[config.mk]
export PLATFORM = ihp-sg13g2
export DESIGN_NAME = instruction_fetch
export DESIGN_NICKNAME = d
export VERILOG_FILES = /design/src/rtl/instruction_fetch.sv
export SDC_FILE = /design/constraint.sdc
export NUM_CORES = 1
export LEC_CHECK = 0
export BUFFER_PORTS_ARGS = -buffer_cell sg13g2_buf_4
export CAP_MARGIN = 20
export CORE_ASPECT_RATIO = 0.7
export CORE_UTILIZATION = 60
export CTS_BUF_LIST = sg13g2_buf_8
export DETAILED_ROUTE_END_ITERATION = 10
export GPL_ROUTABILITY_DRIVEN = 0
export MAX_ROUTING_LAYER = Metal4
export PLACE_DENSITY = 0.88
export RECOVER_POWER = 25
export SYNTH_ARGS = -nofsm -noshare
export SYNTH_HDL_FRONTEND = slang
export SYNTH_SLANG_ARGS = --single-unit
export TNS_END_PERCENT = 30
[constraint.sdc]
create_clock -name clock -period 2.8 [get_ports clock]
set_input_delay 0.56 -clock clock [delete_from_list [all_inputs] [get_ports clock]]
set_output_delay 0.56 -clock clock [all_outputs]
set_load 0.01 [all_outputs]
[src/rtl/instruction_fetch.sv]
// instruction_fetch: PC register and fetch stage in front of a synchronous
// instruction ROM. Each word comes back one cycle after its read is issued.
// A 2-entry {pc, data} buffer then hands it to decode over valid/ready.
// Redirects flush everything in flight. Halt only stops new reads from issuing.
module instruction_fetch #(
    parameter int                    ADDR_WIDTH   = 8,
    parameter int                    DATA_WIDTH   = 8,
    parameter int                    MEMORY_DEPTH = 8,
    parameter logic [ADDR_WIDTH-1:0] RESET_PC     = '0
) (
    input  logic                  clock,
    input  logic                  reset_n,
    output logic                  rom_read_enable,
    output logic [ADDR_WIDTH-1:0] rom_address,
    input  logic [DATA_WIDTH-1:0] rom_data,
    input  logic                  redirect_valid,
    input  logic [ADDR_WIDTH-1:0] redirect_address,
    input  logic                  halt,
    output logic                  instr_valid,
    output logic [DATA_WIDTH-1:0] instr_data,
    output logic [ADDR_WIDTH-1:0] instr_pc,
    input  logic                  instr_ready
);

    localparam logic [ADDR_WIDTH-1:0] LAST_PC = ADDR_WIDTH'(MEMORY_DEPTH - 1);

    logic [ADDR_WIDTH-1:0] pc;
    logic [ADDR_WIDTH-1:0] pending_pc;
    logic                  pending;

    logic [ADDR_WIDTH-1:0] head_pc;
    logic [DATA_WIDTH-1:0] head_data;
    logic [ADDR_WIDTH-1:0] tail_pc;
    logic [DATA_WIDTH-1:0] tail_data;
    logic [1:0]            occupancy;

    logic                  pop;
    logic                  push;
    logic                  issue;
    logic [2:0]            in_flight;

    // Issue only while the buffer plus the outstanding read still leaves room.
    // Gating with reset_n keeps the ROM strobe low for the whole reset.
    assign pop       = instr_valid & instr_ready;
    assign push      = pending;
    assign in_flight = {1'b0, occupancy} + {2'b00, pending} - {2'b00, pop};
    assign issue     = reset_n & ~halt & ~redirect_valid & (in_flight < 3'd2);

    assign rom_read_enable = issue;
    assign rom_address     = pc;

    assign instr_valid = (occupancy != 2'd0);
    assign instr_data  = head_data;
    assign instr_pc    = head_pc;

    // PC and in-flight read tracking; a redirect kills the outstanding return.
    always_ff @(posedge clock or negedge reset_n) begin
        if (!reset_n) begin
            pc         <= RESET_PC;
            pending    <= 1'b0;
            pending_pc <= '0;
        end else if (redirect_valid) begin
            pc      <= redirect_address;
            pending <= 1'b0;
        end else if (issue) begin
            pending    <= 1'b1;
            pending_pc <= pc;
            pc         <= (pc == LAST_PC) ? '0 : pc + ADDR_WIDTH'(1);
        end else begin
            pending <= 1'b0;
        end
    end

    // Two-entry return buffer; the head is always what decode currently sees.
    always_ff @(posedge clock or negedge reset_n) begin
        if (!reset_n) begin
            occupancy <= 2'd0;
            head_pc   <= '0;
            head_data <= '0;
            tail_pc   <= '0;
            tail_data <= '0;
        end else if (redirect_valid) begin
            occupancy <= 2'd0;
        end else begin
            case ({push, pop})
                2'b10: begin
                    if (occupancy == 2'd0) begin
                        head_pc   <= pending_pc;
                        head_data <= rom_data;
                    end else begin
                        tail_pc   <= pending_pc;
                        tail_data <= rom_data;
                    end
                    occupancy <= occupancy + 2'd1;
                end
                2'b01: begin
                    head_pc   <= tail_pc;
                    head_data <= tail_data;
                    occupancy <= occupancy - 2'd1;
                end
                2'b11: begin
                    if (occupancy == 2'd1) begin
                        head_pc   <= pending_pc;
                        head_data <= rom_data;
                    end else begin
                        head_pc   <= tail_pc;
                        head_data <= tail_data;
                        tail_pc   <= pending_pc;
                        tail_data <= rom_data;
                    end
                end
                default: begin
                    occupancy <= occupancy;
                end
            endcase
        end
    end

endmodule

# Word-level counts from Yosys, hierarchy flattened

Cells that the tools add are included.

Register bits: 51
Input bits: 21
Logic and storage cells: 56

Reduce and logical (&&, ||, !) cells: 9
Bitwise logic cells: 6
Equal/unequal tests: 8
Mux-type cells: 19
$lt $le $gt $ge: 1
Add/sub/neg operators: 5

Operators by type and width:

| operator                                            | number |
|---|---|
| 2-to-1 mux 8 bit                                    | 11 |
| one-hot mux 8 bit (3 select lines)                  | 2 |
| one-hot mux 8 bit (2 select lines)                  | 2 |
| adder 8 x 1 -> 8 bit, second input constant         | 1 |
| equality test 8 x 3 -> 1 bit, second input constant | 1 |
| inequality test 2 bit, second input constant        | 3 |
| nonzero test 2 bit                                  | 3 |
| nonzero test 3 bit                                  | 2 |
| bitwise AND 1 bit                                   | 4 |
| equality test 2 x 1 -> 1 bit, second input constant | 2 |
| equality test 2 bit, second input constant          | 2 |
| one-hot mux 2 bit (2 select lines)                  | 1 |
| AND reduction 4 bit                                 | 1 |
| adder 2 x 1 -> 3 bit                                | 1 |
| < comparator 3 x 2 -> 1 bit, second input constant  | 1 |
| AND reduction 3 bit                                 | 1 |
| subtractor 3 x 1 -> 3 bit                           | 1 |
| adder 2 x 1 -> 2 bit, second input constant         | 1 |
| logical NOT 2 bit                                   | 1 |
| 2-to-1 mux 1 bit                                    | 2 |
| 2-to-1 mux 2 bit                                    | 1 |
| inverter 1 bit                                      | 2 |
| AND reduction 2 bit                                 | 1 |
| subtractor 2 x 1 -> 2 bit, second input constant    | 1 |

# Longest topological paths before layout

Gate-level depths: netlist of the first run.

Word-level depth: 7
Gate-level depth with buffers: 6
Depth with buffers taken out: 5

# Least setup slack after synthesis of the first run

No wires, ideal clock.

Path kind: in2out
From: in instr_ready
To: out rom_read_enable
Buffers on the path: 1
Data arrival time: 1.090 ns
Path slack: 1.150 ns
Data required time: 2.240 ns
Stages: 5
Cells stage by stage: nand2b_1 a21oi_2 o21ai_1 nor2_2 buf_8

Longest elaborated chain between the ends: 4

RTL lines:

| item                        | RTL line | RTL |
|---|---|---|
| start: declaration          | 22       | `input logic instr_ready` |
| bitwise AND 1 bit           | 44       | `assign pop = instr_valid & instr_ready;` |
| subtractor 3 x 1 -> 3 bit   | 46       | `assign in_flight = {1'b0, occupancy} + {2'b00, pending} - {2'b00, pop};` |
| < comparator 3 x 2 -> 1 bit | 47       | `assign issue = reset_n & ~halt & ~redirect_valid & (in_flight < 3'd2);` |
| bitwise AND 1 bit           | 47       |  |
| end: declaration            | 13       | `output logic rom_read_enable,` |

No other way between the ends.

# Worst setup path in the final report of the first run

Ends and elaborated chain as after synthesis.

==> reports/metrics.yaml, run 1 <==
power_frac_seq: 0.646
cts_buffer_depth: 2
grt_max_degree: 9
required_ns: 2.24
fin_crit_ns: 1.98
cp.arrival_ns: 1.42
taps: 0
drive_gt1_frac: 0.162
initial_utilization: 0.626
yosys_warnings: 1
fin_setup_tns_ns: 0
clk_latency_ns: 0.18
final_nets: 265
synth.distinct_cells: 27
htreeDepth: 3
end_kind: "output port"
core_area_um2: 6860
hold_path_class: "register to register"
finalCritPeriodShare: 0.709
rr_worst_depth: 6
die_w_um: 136
synthesis.nets: 198
synth_seq_cells: 51
cts_tree: "built"
p_per_area_nw_per_um2: 366
leakagePower_nw: 151
syn_area_per_cell_um2: 24.2
via_per_inst: 6.51
area_delta_synth_final_pct: 20.0
max-cap-violations: 0
hold_viol: 0
drcViolationCount: 0
syn-cell-area_um2: 4290
max_clock_freq_mhz: 504
p_sw_frac: 0.172
pre_cts_ws_ns: 0.883
synthTopCellsByArea: "dfrbpq_1 58%, mux2_1 25%, o21ai_1 2.5%, xor2_1 1.7%, buf_8 1.6%"
critPathKind: "primary input to output port"
clkSinkCount: 51
clk_pin_slew_ns: 0.03
ant_nets: 0
antenna_found_initial: 0
ctsRootBufferMaster: "buf_8"
intPower_mw: 1.56
comb_power_share: 0.136
dieHeight_um: 106
rows: 18
outcome: "finished clean"
ir_drop_uv: 4560
dieArea_um2: 14400
synth_cells: 177
power_mw: 1.88
track_usage: 0.104
startpoint_type: "primary input"
cts_buffers: 9
num_antenna_cells: 0
slew_headroom: 0.879
grt_pass1_wl_um: 11900
clock_skew_ns: 0.00275
drt_wl_total_um: 7210
vias: 1609
setup_violations: 0
report.final.slew_viol_count: 0
cts_resized: 0
final_common_cell: "mux2_1"
tightest_slew_ns: 0.304
power_switching_mw: 0.323
setup_ws_ns: 0.816
grt_pass1_vias: 1729
drt_pass1_iterations: 4
first_iter_violations: 106
post-cts-setup-buffer-count: 0
hold_depth: 1
ios: 47
mostFrequentLayoutCells: "60 x mux2_1, 51 x dfrbpq_1, 28 x buf_4, 25 x buf_1, 12 x o21ai_1"
cts_hold_buffers: 0
wl_per_cell_um: 29.2
worstPathMaxFanout: 8
yosys.area.top_type_share: 0.582
p_clk_frac: 0.218
ys_seq_area_frac: 0.582
drv_fanout: 0
hpwl_um: 5700
yosysTopAreaCell: "dfrbpq_1"
overflow: 0
io_buffers: 46
rsz0062_at_grt: "false"
stage by stage:
| step | area [um2] | util | instances | hold slack (ns) |
|---|---|---|---|---|
| detailed placement | 4970 | 0.725 | 233 | 0.311 |
| global placement | 4970 | 0.725 | 233 | 0.308 |
| floorplan | 4290 | - | 177 | 0.299 |
| global route | 5150 | 0.751 | 247 | 0.327 |
| finish | 5150 | 0.751 | 247 | 0.314 |
| CTS | 5210 | 0.760 | 247 | 0.321 |
power by group through the flow:
stage	combinational, mW	sequential, mW	clock, mW
after CTS	0.289	1.23	0.417
after global routing	0.281	1.23	0.446
final	0.256	1.22	0.411
after detailed placement	0.288	1.23	0
after floorplan	0.116	1.23	0
after global placement	0.281	1.22	0
logic make-up (layout without fill, tap and decap cells):
group / after synthesis / count (layout) / synth area share
AOI/OAI and AO/OA: 15 / 15 / 0.0342
xor gates and xnor gates: 8 / 8 / 0.0271
buffers and inverters: 11 / 81 / 0.0317
DFF: 51 / 51 / 0.582
muxes: 60 / 60 / 0.254
and+or+nand+nor: 32 / 32 / 0.0710
worst max-delay path: stages:
cell     delay [ns]
buf_4          0.07
nor2b_1        0.11
nor2_1         0.07
buf_1          0.15
o21ai_1        0.27
nor2_2         0.10
buf_4          0.10
layer usage:
metal	track usage	routed length [um]
Metal3	0.113	3170
Metal4	0.000659	216
Metal5	-	0
Metal2	0.196	3820
sequential cells by signal (all words and copies together), names as in the netlist:
| register | flops |
|---|---|
| tail_data | 8 |
| rom_address | 8 |
| instr_pc | 8 |
| occupancy | 2 |
| pending | 1 |
| tail_pc | 8 |
| pending_pc | 8 |
| instr_data | 8 |
cells in the mapped netlist, drive strengths merged:
cell / n
mux2: 60
dfrbpq: 51
o21ai: 12
buf: 8
nand2: 6
nor2: 5
xor2: 5
nor2b: 4
nor4: 4
inv: 3
nand2b: 3
nor3: 3
xnor2: 3
a21oi: 2
and3: 2
nand3: 2
a221oi: 1
and2: 1
or2: 1
or3: 1
final timing paths:
path | from | slack, ns | end
setup / recovery | instr_ready | 0.82 | rom_read_enable
hold / removal | instr_pc[0] | 0.31 | instr_pc[0]
setup reg to reg | pending | 1.27 | instr_data[6]
hold reg to reg | instr_pc[0] | 0.31 | instr_pc[0]
max in group asynchronous | reset_n | 1.02 | instr_pc[3]
min in group asynchronous | reset_n | 0.92 | tail_data[0]
final cells by class:
| class | count | area [um2] |
|---|---|---|
| Sequential cell | 51 | 2500 |
| Fill cell | 259 | 1710 |
| Multi-Input combinational cell | 115 | 1650 |
| Timing Repair Buffer | 64 | 748 |
| Clock buffer | 9 | 212 |
| Clock inverter | 5 | 27.2 |
| Inverter | 3 | 16.3 |
No activity file was read; power rests on OpenSTA's default activity.
==> inputs of run 2 (changes only) <==
--- a/config.mk
+++ b/config.mk
@@ -8,12 +8,12 @@
 export BUFFER_PORTS_ARGS = -buffer_cell sg13g2_buf_4
 export CAP_MARGIN = 20
 export CORE_ASPECT_RATIO = 0.7
-export CORE_UTILIZATION = 60
+export CORE_UTILIZATION = 56
 export CTS_BUF_LIST = sg13g2_buf_8
 export DETAILED_ROUTE_END_ITERATION = 10
 export GPL_ROUTABILITY_DRIVEN = 0
 export MAX_ROUTING_LAYER = Metal4
-export PLACE_DENSITY = 0.88
+export PLACE_DENSITY = 0.82
 export RECOVER_POWER = 25
 export SYNTH_ARGS = -nofsm -noshare
 export SYNTH_HDL_FRONTEND = slang
==> constraint.sdc (replaced) <==
create_clock -name clock -period 1.9 [get_ports clock]
set_input_delay 0.38 -clock clock [delete_from_list [all_inputs] [get_ports clock]]
set_output_delay 0.38 -clock clock [all_outputs]
set_load 0.01 [all_outputs]
==> run 2 against run 1 <==
Critical path depth decreased by 2; via count shrank 1.1%; sequential share of layout area fell by 0.41 points; largest cell class unchanged; largest power group unchanged.
==> reports/metrics.yaml, run 2 (synthesis results as in run 1) <==
final_nets: 265  # unchanged
power_switching_mw: 0.479  # was 0.323 mW
initial_utilization: 0.574  # was 0.626
metal2_length_um: 3940  # was 3820 um
fin_crit_ns: 1.53
crit_path_cell_trace: "buf_1, nor2b_1, o21ai_1, nor2_2, buf_4"  # was buf_4, nor2b_1, nor2_1, buf_1, o21ai_1, nor2_2, buf_4
io_buffers: 46  # unchanged
placed_area_um2: 4970  # about the same
post-cts-setup-buffer-count: 0  # unchanged
drcViolationCount: 0  # unchanged
nFillCells: 311  # was 259
clk_latency_ns: 0.17  # was 0.18 ns
core_area_um2: 7480  # was 6860 um2
intPower_mw: 2.32  # was 1.56 mW
p_per_area_nw_per_um2: 539  # was 366 nW/um2
startpoint_type: "primary input"  # unchanged
cts_resized: 0  # unchanged
hold_viol: 0  # unchanged
ant_nets: 0  # unchanged
final_common_cell: "mux2_1"  # unchanged
grt_pass1_wl_um: 12000  # was 11900 um
rows: 19  # was 18
tightest_slew_ns: 0.494  # was 0.304 ns
drt_wl_total_um: 7320  # was 7210 um
die_w_um: 140  # was 136 um
setup_violations: 0  # unchanged
dieArea_um2: 15100  # was 14400 um2
slew_headroom: 0.803  # was 0.879
finalCritPeriodShare: 0.805
cp.arrival_ns: 1.15  # was 1.42 ns
report.final.slew_viol_count: 0  # unchanged
p_sw_frac: 0.171  # was 0.172
critPathKind: "primary input to output port"  # unchanged
ctsRootBufferMaster: "buf_8"  # unchanged
comb_power_share: 0.141  # was 0.136
end_kind: "output port"  # unchanged
cts_buffers: 9  # unchanged
htreeDepth: 3  # unchanged
rsz0062_at_grt: "false"  # unchanged
drt_pass1_iterations: 4  # unchanged
drive_gt1_frac: 0.194  # was 0.162
cts_buffer_depth: 2  # unchanged
grt_max_degree: 9  # unchanged
grt_pass1_vias: 1739  # was 1729
required_ns: 1.52  # was 2.24 ns
taps: 0  # unchanged
clkSinkCount: 51  # unchanged
worstPathMaxFanout: 8  # unchanged
track_usage: 0.0997  # was 0.104
vias: 1591  # was 1609
fin_area_um2: 5190  # was 5150 um2
cts_hold_buffers: 0  # unchanged
cts_tree: "built"  # unchanged
clk_pin_slew_ns: 0.03  # about the same
num_antenna_cells: 0  # unchanged
antenna_found_initial: 0  # unchanged
clock_skew_ns: 0.00203  # was 0.00275 ns
max-cap-violations: 0  # unchanged
via_per_inst: 6.44  # was 6.51
hpwl_um: 5820  # was 5700 um
first_iter_violations: 90  # was 106
hold_path_class: "register to register"  # unchanged
wl_per_cell_um: 29.6  # was 29.2 um
power_frac_seq: 0.641  # was 0.646
fin_setup_tns_ns: 0  # unchanged
max_clock_freq_mhz: 653
outcome: "finished clean"  # unchanged
wl_metal4_um: 159  # was 216 um
critPathMaxStageDelay_ns: 0.21  # was 0.27 ns
crit_path_top_delay_cell: "nor2b_1"  # was o21ai_1
drv_fanout: 0  # unchanged
area_delta_synth_final_pct: 21.0  # was 20.0%
wl_metal3_um: 3220  # was 3170 um
mostFrequentLayoutCells: "60 x mux2_1, 51 x dfrbpq_1, 31 x buf_4, 19 x buf_1"  # was 60 x mux2_1, 51 x dfrbpq_1, 28 x buf_4, 25 x buf_1, 12 x o21ai_1
overflow: 0  # unchanged
ir_drop_uv: 3350  # was 4560 uV
p_clk_frac: 0.218  # about the same
dieHeight_um: 108  # was 106 um
leakagePower_nw: 187  # was 151 nW
ios: 47  # unchanged
==> run 2: cell count changes in the layout (fill, tap and decap cells not counted) <==
cell	delta
buf_1	-6
buf_2	+2
buf_4	+3
dlygate4sd2_1	+1
nand2_1	-1
nand2_2	+1
nor2_1	-1
nor2_2	+1
nor2b_1	-1
nor2b_2	+1
==> run 2: worst max-delay path, delay by kind of cell <==
family / cells / cell delay (ns)
compound gates: 1 / 0.17
buf+inv: 2 / 0.29
simple gates: 2 / 0.31
==> run 2: power by group through the flow <==
stage	logic, mW	registers, mW	clock network, mW
floorplan	0.171	1.81	0
global placement	0.414	1.81	0
detailed placement	0.423	1.82	0
CTS	0.426	1.80	0.619
global route	0.430	1.81	0.662
finish	0.395	1.79	0.609
==> run 2: final cells by class <==
type,count,area [um2],area share
clock inverters,5,27.2,0.00524
multi-input cells,115,1660,0.319
clock buffers,9,212,0.0409
inverters,3,16.3,0.00315
flip-flops and latches,51,2500,0.481
repair buffers,64,780,0.150
==> run 2: path summary, 6_finish.rpt <==
path,startpoint,cells past startpoint,to,slack [ns]
setup / recovery,reset_n,5,rom_read_enable,0.37
hold / removal,instr_pc[3],1,instr_pc[3],0.31
setup reg to reg,pending,5,instr_data[6],0.43
min in group asynchronous,reset_n,1,tail_data[2],0.55
hold reg to reg,instr_pc[3],1,instr_pc[3],0.31
max in group asynchronous,reset_n,4,occupancy[0],0.53
==> run 2: per-layer routing <==
layer	track usage	vias up	part of all wire
Metal1	-	811	-
Metal2	0.187	751	0.54
Metal3	0.109	29	0.44
Metal4	0	0	0.022
Metal5	-	-	0
==> run 2: metrics by stage <==
| step | instances | utilization | power [mW] | hold slack, ns | setup slack, ns |
|---|---|---|---|---|---|
| 2_1_floorplan | 177 | - | 1.98 | 0.299 | 0.610 |
| 3_3_place_gp | 233 | 0.665 | 2.22 | 0.308 | 0.431 |
| 3_5_place_dp | 233 | 0.665 | 2.24 | 0.311 | 0.376 |
| 4_1_cts | 247 | 0.697 | 2.85 | 0.319 | 0.412 |
| 5_1_grt | 247 | 0.694 | 2.91 | 0.323 | 0.287 |
| 6_report | 247 | 0.694 | 2.80 | 0.309 | 0.370 |
==> inputs of run 3 (changes only) <==
==> constraint.sdc (replaced) <==
create_clock -name clock -period 1.6 [get_ports clock]
set_input_delay 0.32 -clock clock [delete_from_list [all_inputs] [get_ports clock]]
set_output_delay 0.32 -clock clock [all_outputs]
set_load 0.01 [all_outputs]
==> run 3 against run 2 <==
Clock skew hardly changed; core utilization is 0.39 points lower; non-clock buffer count stayed put; critical path type unchanged; largest power group unchanged.
==> reports/metrics.yaml, run 3 (synthesis results as in run 1) <==
slew_headroom: 0.871  # was 0.803
wl_per_cell_um: 29.7  # was 29.6 um
critPathKind: "primary input to output port"  # unchanged
ios: 47  # unchanged
io_buffers: 46  # unchanged
core_area_um2: 7480  # unchanged
end_kind: "output port"  # unchanged
drt_pass1_iterations: 4  # unchanged
overflow: 0  # unchanged
setup_violations: 0  # unchanged
final_common_cell: "mux2_1"  # unchanged
die_w_um: 140  # unchanged
wl_metal4_um: 156  # was 159 um
p_per_area_nw_per_um2: 644  # was 539 nW/um2
critPathMaxStageDelay_ns: 0.19  # was 0.21 ns
finalCritPeriodShare: 0.859
metal2_length_um: 4060  # was 3940 um
hold_path_class: "register to register"  # unchanged
cts_buffers: 9  # unchanged
track_usage: 0.0964  # was 0.0997
grt_pass1_wl_um: 11700  # was 12000 um
antenna_found_initial: 0  # unchanged
cts_resized: 0  # unchanged
wl_metal3_um: 3120  # was 3220 um
hold_viol: 0  # unchanged
crit_buf_inv: 2  # unchanged
clk_pin_slew_ns: 0.03  # about the same
nFillCells: 331  # was 311
rows: 19  # unchanged
clkSinkCount: 51  # unchanged
tightest_slew_ns: 0.324  # was 0.494 ns
outcome: "finished clean"  # unchanged
worstPathMaxFanout: 7  # was 8
dieArea_um2: 15100  # unchanged
mostFrequentLayoutCells: "60 x mux2_1, 51 x dfrbpq_1, 34 x buf_4, 24 x buf_1, 12 x o21ai_1"  # was 60 x mux2_1, 51 x dfrbpq_1, 31 x buf_4, 19 x buf_1
drive_gt1_frac: 0.194  # unchanged
ff_latch_area_um2: 2500  # unchanged
taps: 0  # unchanged
final_nets: 265  # unchanged
post-cts-setup-buffer-count: 0  # unchanged
crit_path_top_delay_cell: "nor2b_1"  # unchanged
placed_area_um2: 4970  # about the same
cts_hold_buffers: 0  # unchanged
multiInputGateArea_um2: 1650  # was 1660 um2
first_iter_violations: 99  # was 90
fin_area_um2: 5160  # was 5190 um2
dieHeight_um: 108  # unchanged
startpoint_type: "primary input"  # unchanged
vias: 1526  # was 1591
grt_max_degree: 9  # unchanged
ctsRootBufferMaster: "buf_8"  # unchanged
cts_tree: "built"  # unchanged
ant_nets: 0  # unchanged
report.final.slew_viol_count: 0  # unchanged
required_ns: 1.28  # was 1.52 ns
clk_latency_ns: 0.17  # about the same
drt_wl_total_um: 7330  # was 7320 um
max_clock_freq_mhz: 728
htreeDepth: 3  # unchanged
hpwl_um: 5720  # was 5820 um
fin_setup_tns_ns: 0  # unchanged
rsz0062_at_grt: "false"  # unchanged
fin_crit_ns: 1.37
area_delta_synth_final_pct: 20.3  # was 21.0%
max-cap-violations: 0  # unchanged
cp.arrival_ns: 1.05  # was 1.15 ns
ir_drop_uv: 4690  # was 3350 uV
via_per_inst: 6.18  # was 6.44
crit_path_cell_trace: "buf_1, nor2b_1, o21ai_1, nor2_2, buf_4"  # unchanged
leakagePower_nw: 185  # was 187 nW
drv_fanout: 0  # unchanged
path_delay_family: "simple AND/OR/NAND/NOR gates"  # unchanged
initial_utilization: 0.574  # unchanged
cts_buffer_depth: 2  # unchanged
drcViolationCount: 0  # unchanged
num_antenna_cells: 0  # unchanged
grt_pass1_vias: 1645  # was 1739
clock_skew_ns: 0.00205  # was 0.00203 ns
[run 3: cell types whose count changed in the layout (fill, tap and decap cells not counted), sizes merged]
cell / previous run / this run
buf: 61 / 67
dlygate4sd2: 12 / 6
[run 3: per-layer routing]
layer / up-vias / share of wire / GRT usage
Metal5: - / 0 / -
Metal4: 0 / 0.021 / 0.000912
Metal3: 26 / 0.43 / 0.107
Metal2: 689 / 0.55 / 0.179
Metal1: 811 / - / -
[run 3: layout make-up]
cell class / count / area share
inverters: 3 / 0.00316
repair buffers: 64 / 0.146
clock inverters: 5 / 0.00527
flip-flops and latches: 51 / 0.484
clock buffers: 9 / 0.0411
multi-input cells: 115 / 0.320
[run 3: worst register-to-register path: stages (launching register included)]
cell and delay, ns:
dfrbpq_1 0.27, nor2b_1 0.07, o21ai_1 0.28, buf_1 0.29
mux2_1 0.22, mux2_1 0.12
[run 3: metrics by stage]
stage / worst slack [ns] / hold slack (ns) / cells / util / power (mW)
final: 0.226 / 0.310 / 247 / 0.690 / 3.33
after global routing: 0.123 / 0.308 / 247 / 0.690 / 3.46
after CTS: 0.254 / 0.311 / 247 / 0.696 / 3.39
after detailed placement: 0.220 / 0.311 / 233 / 0.664 / 2.66
after global placement: 0.239 / 0.308 / 233 / 0.664 / 2.64
after floorplan: 0.430 / 0.299 / 177 / - / 2.35
[run 3: path summary, 6_finish.rpt]
kind / from / slack, ns / endpoint / depth (start not counted)
min: instr_pc[2] / 0.31 / instr_pc[2] / 1
min reg2reg: instr_pc[2] / 0.31 / instr_pc[2] / 1
max reg2reg: pending / 0.25 / instr_pc[5] / 5
max: reset_n / 0.23 / rom_read_enable / 5
max in group asynchronous: reset_n / 0.38 / pending_pc[1] / 4
min in group asynchronous: reset_n / 0.45 / tail_pc[0] / 1
[run 3: power breakdown]
part | internal [mW] | total (mW) | switching (mW)
clock | 0.423 | 0.730 | 0.307
combinational | 0.294 | 0.459 | 0.165
sequential | 2.03 | 2.14 | 0.108
total | 2.75 | 3.33 | 0.580
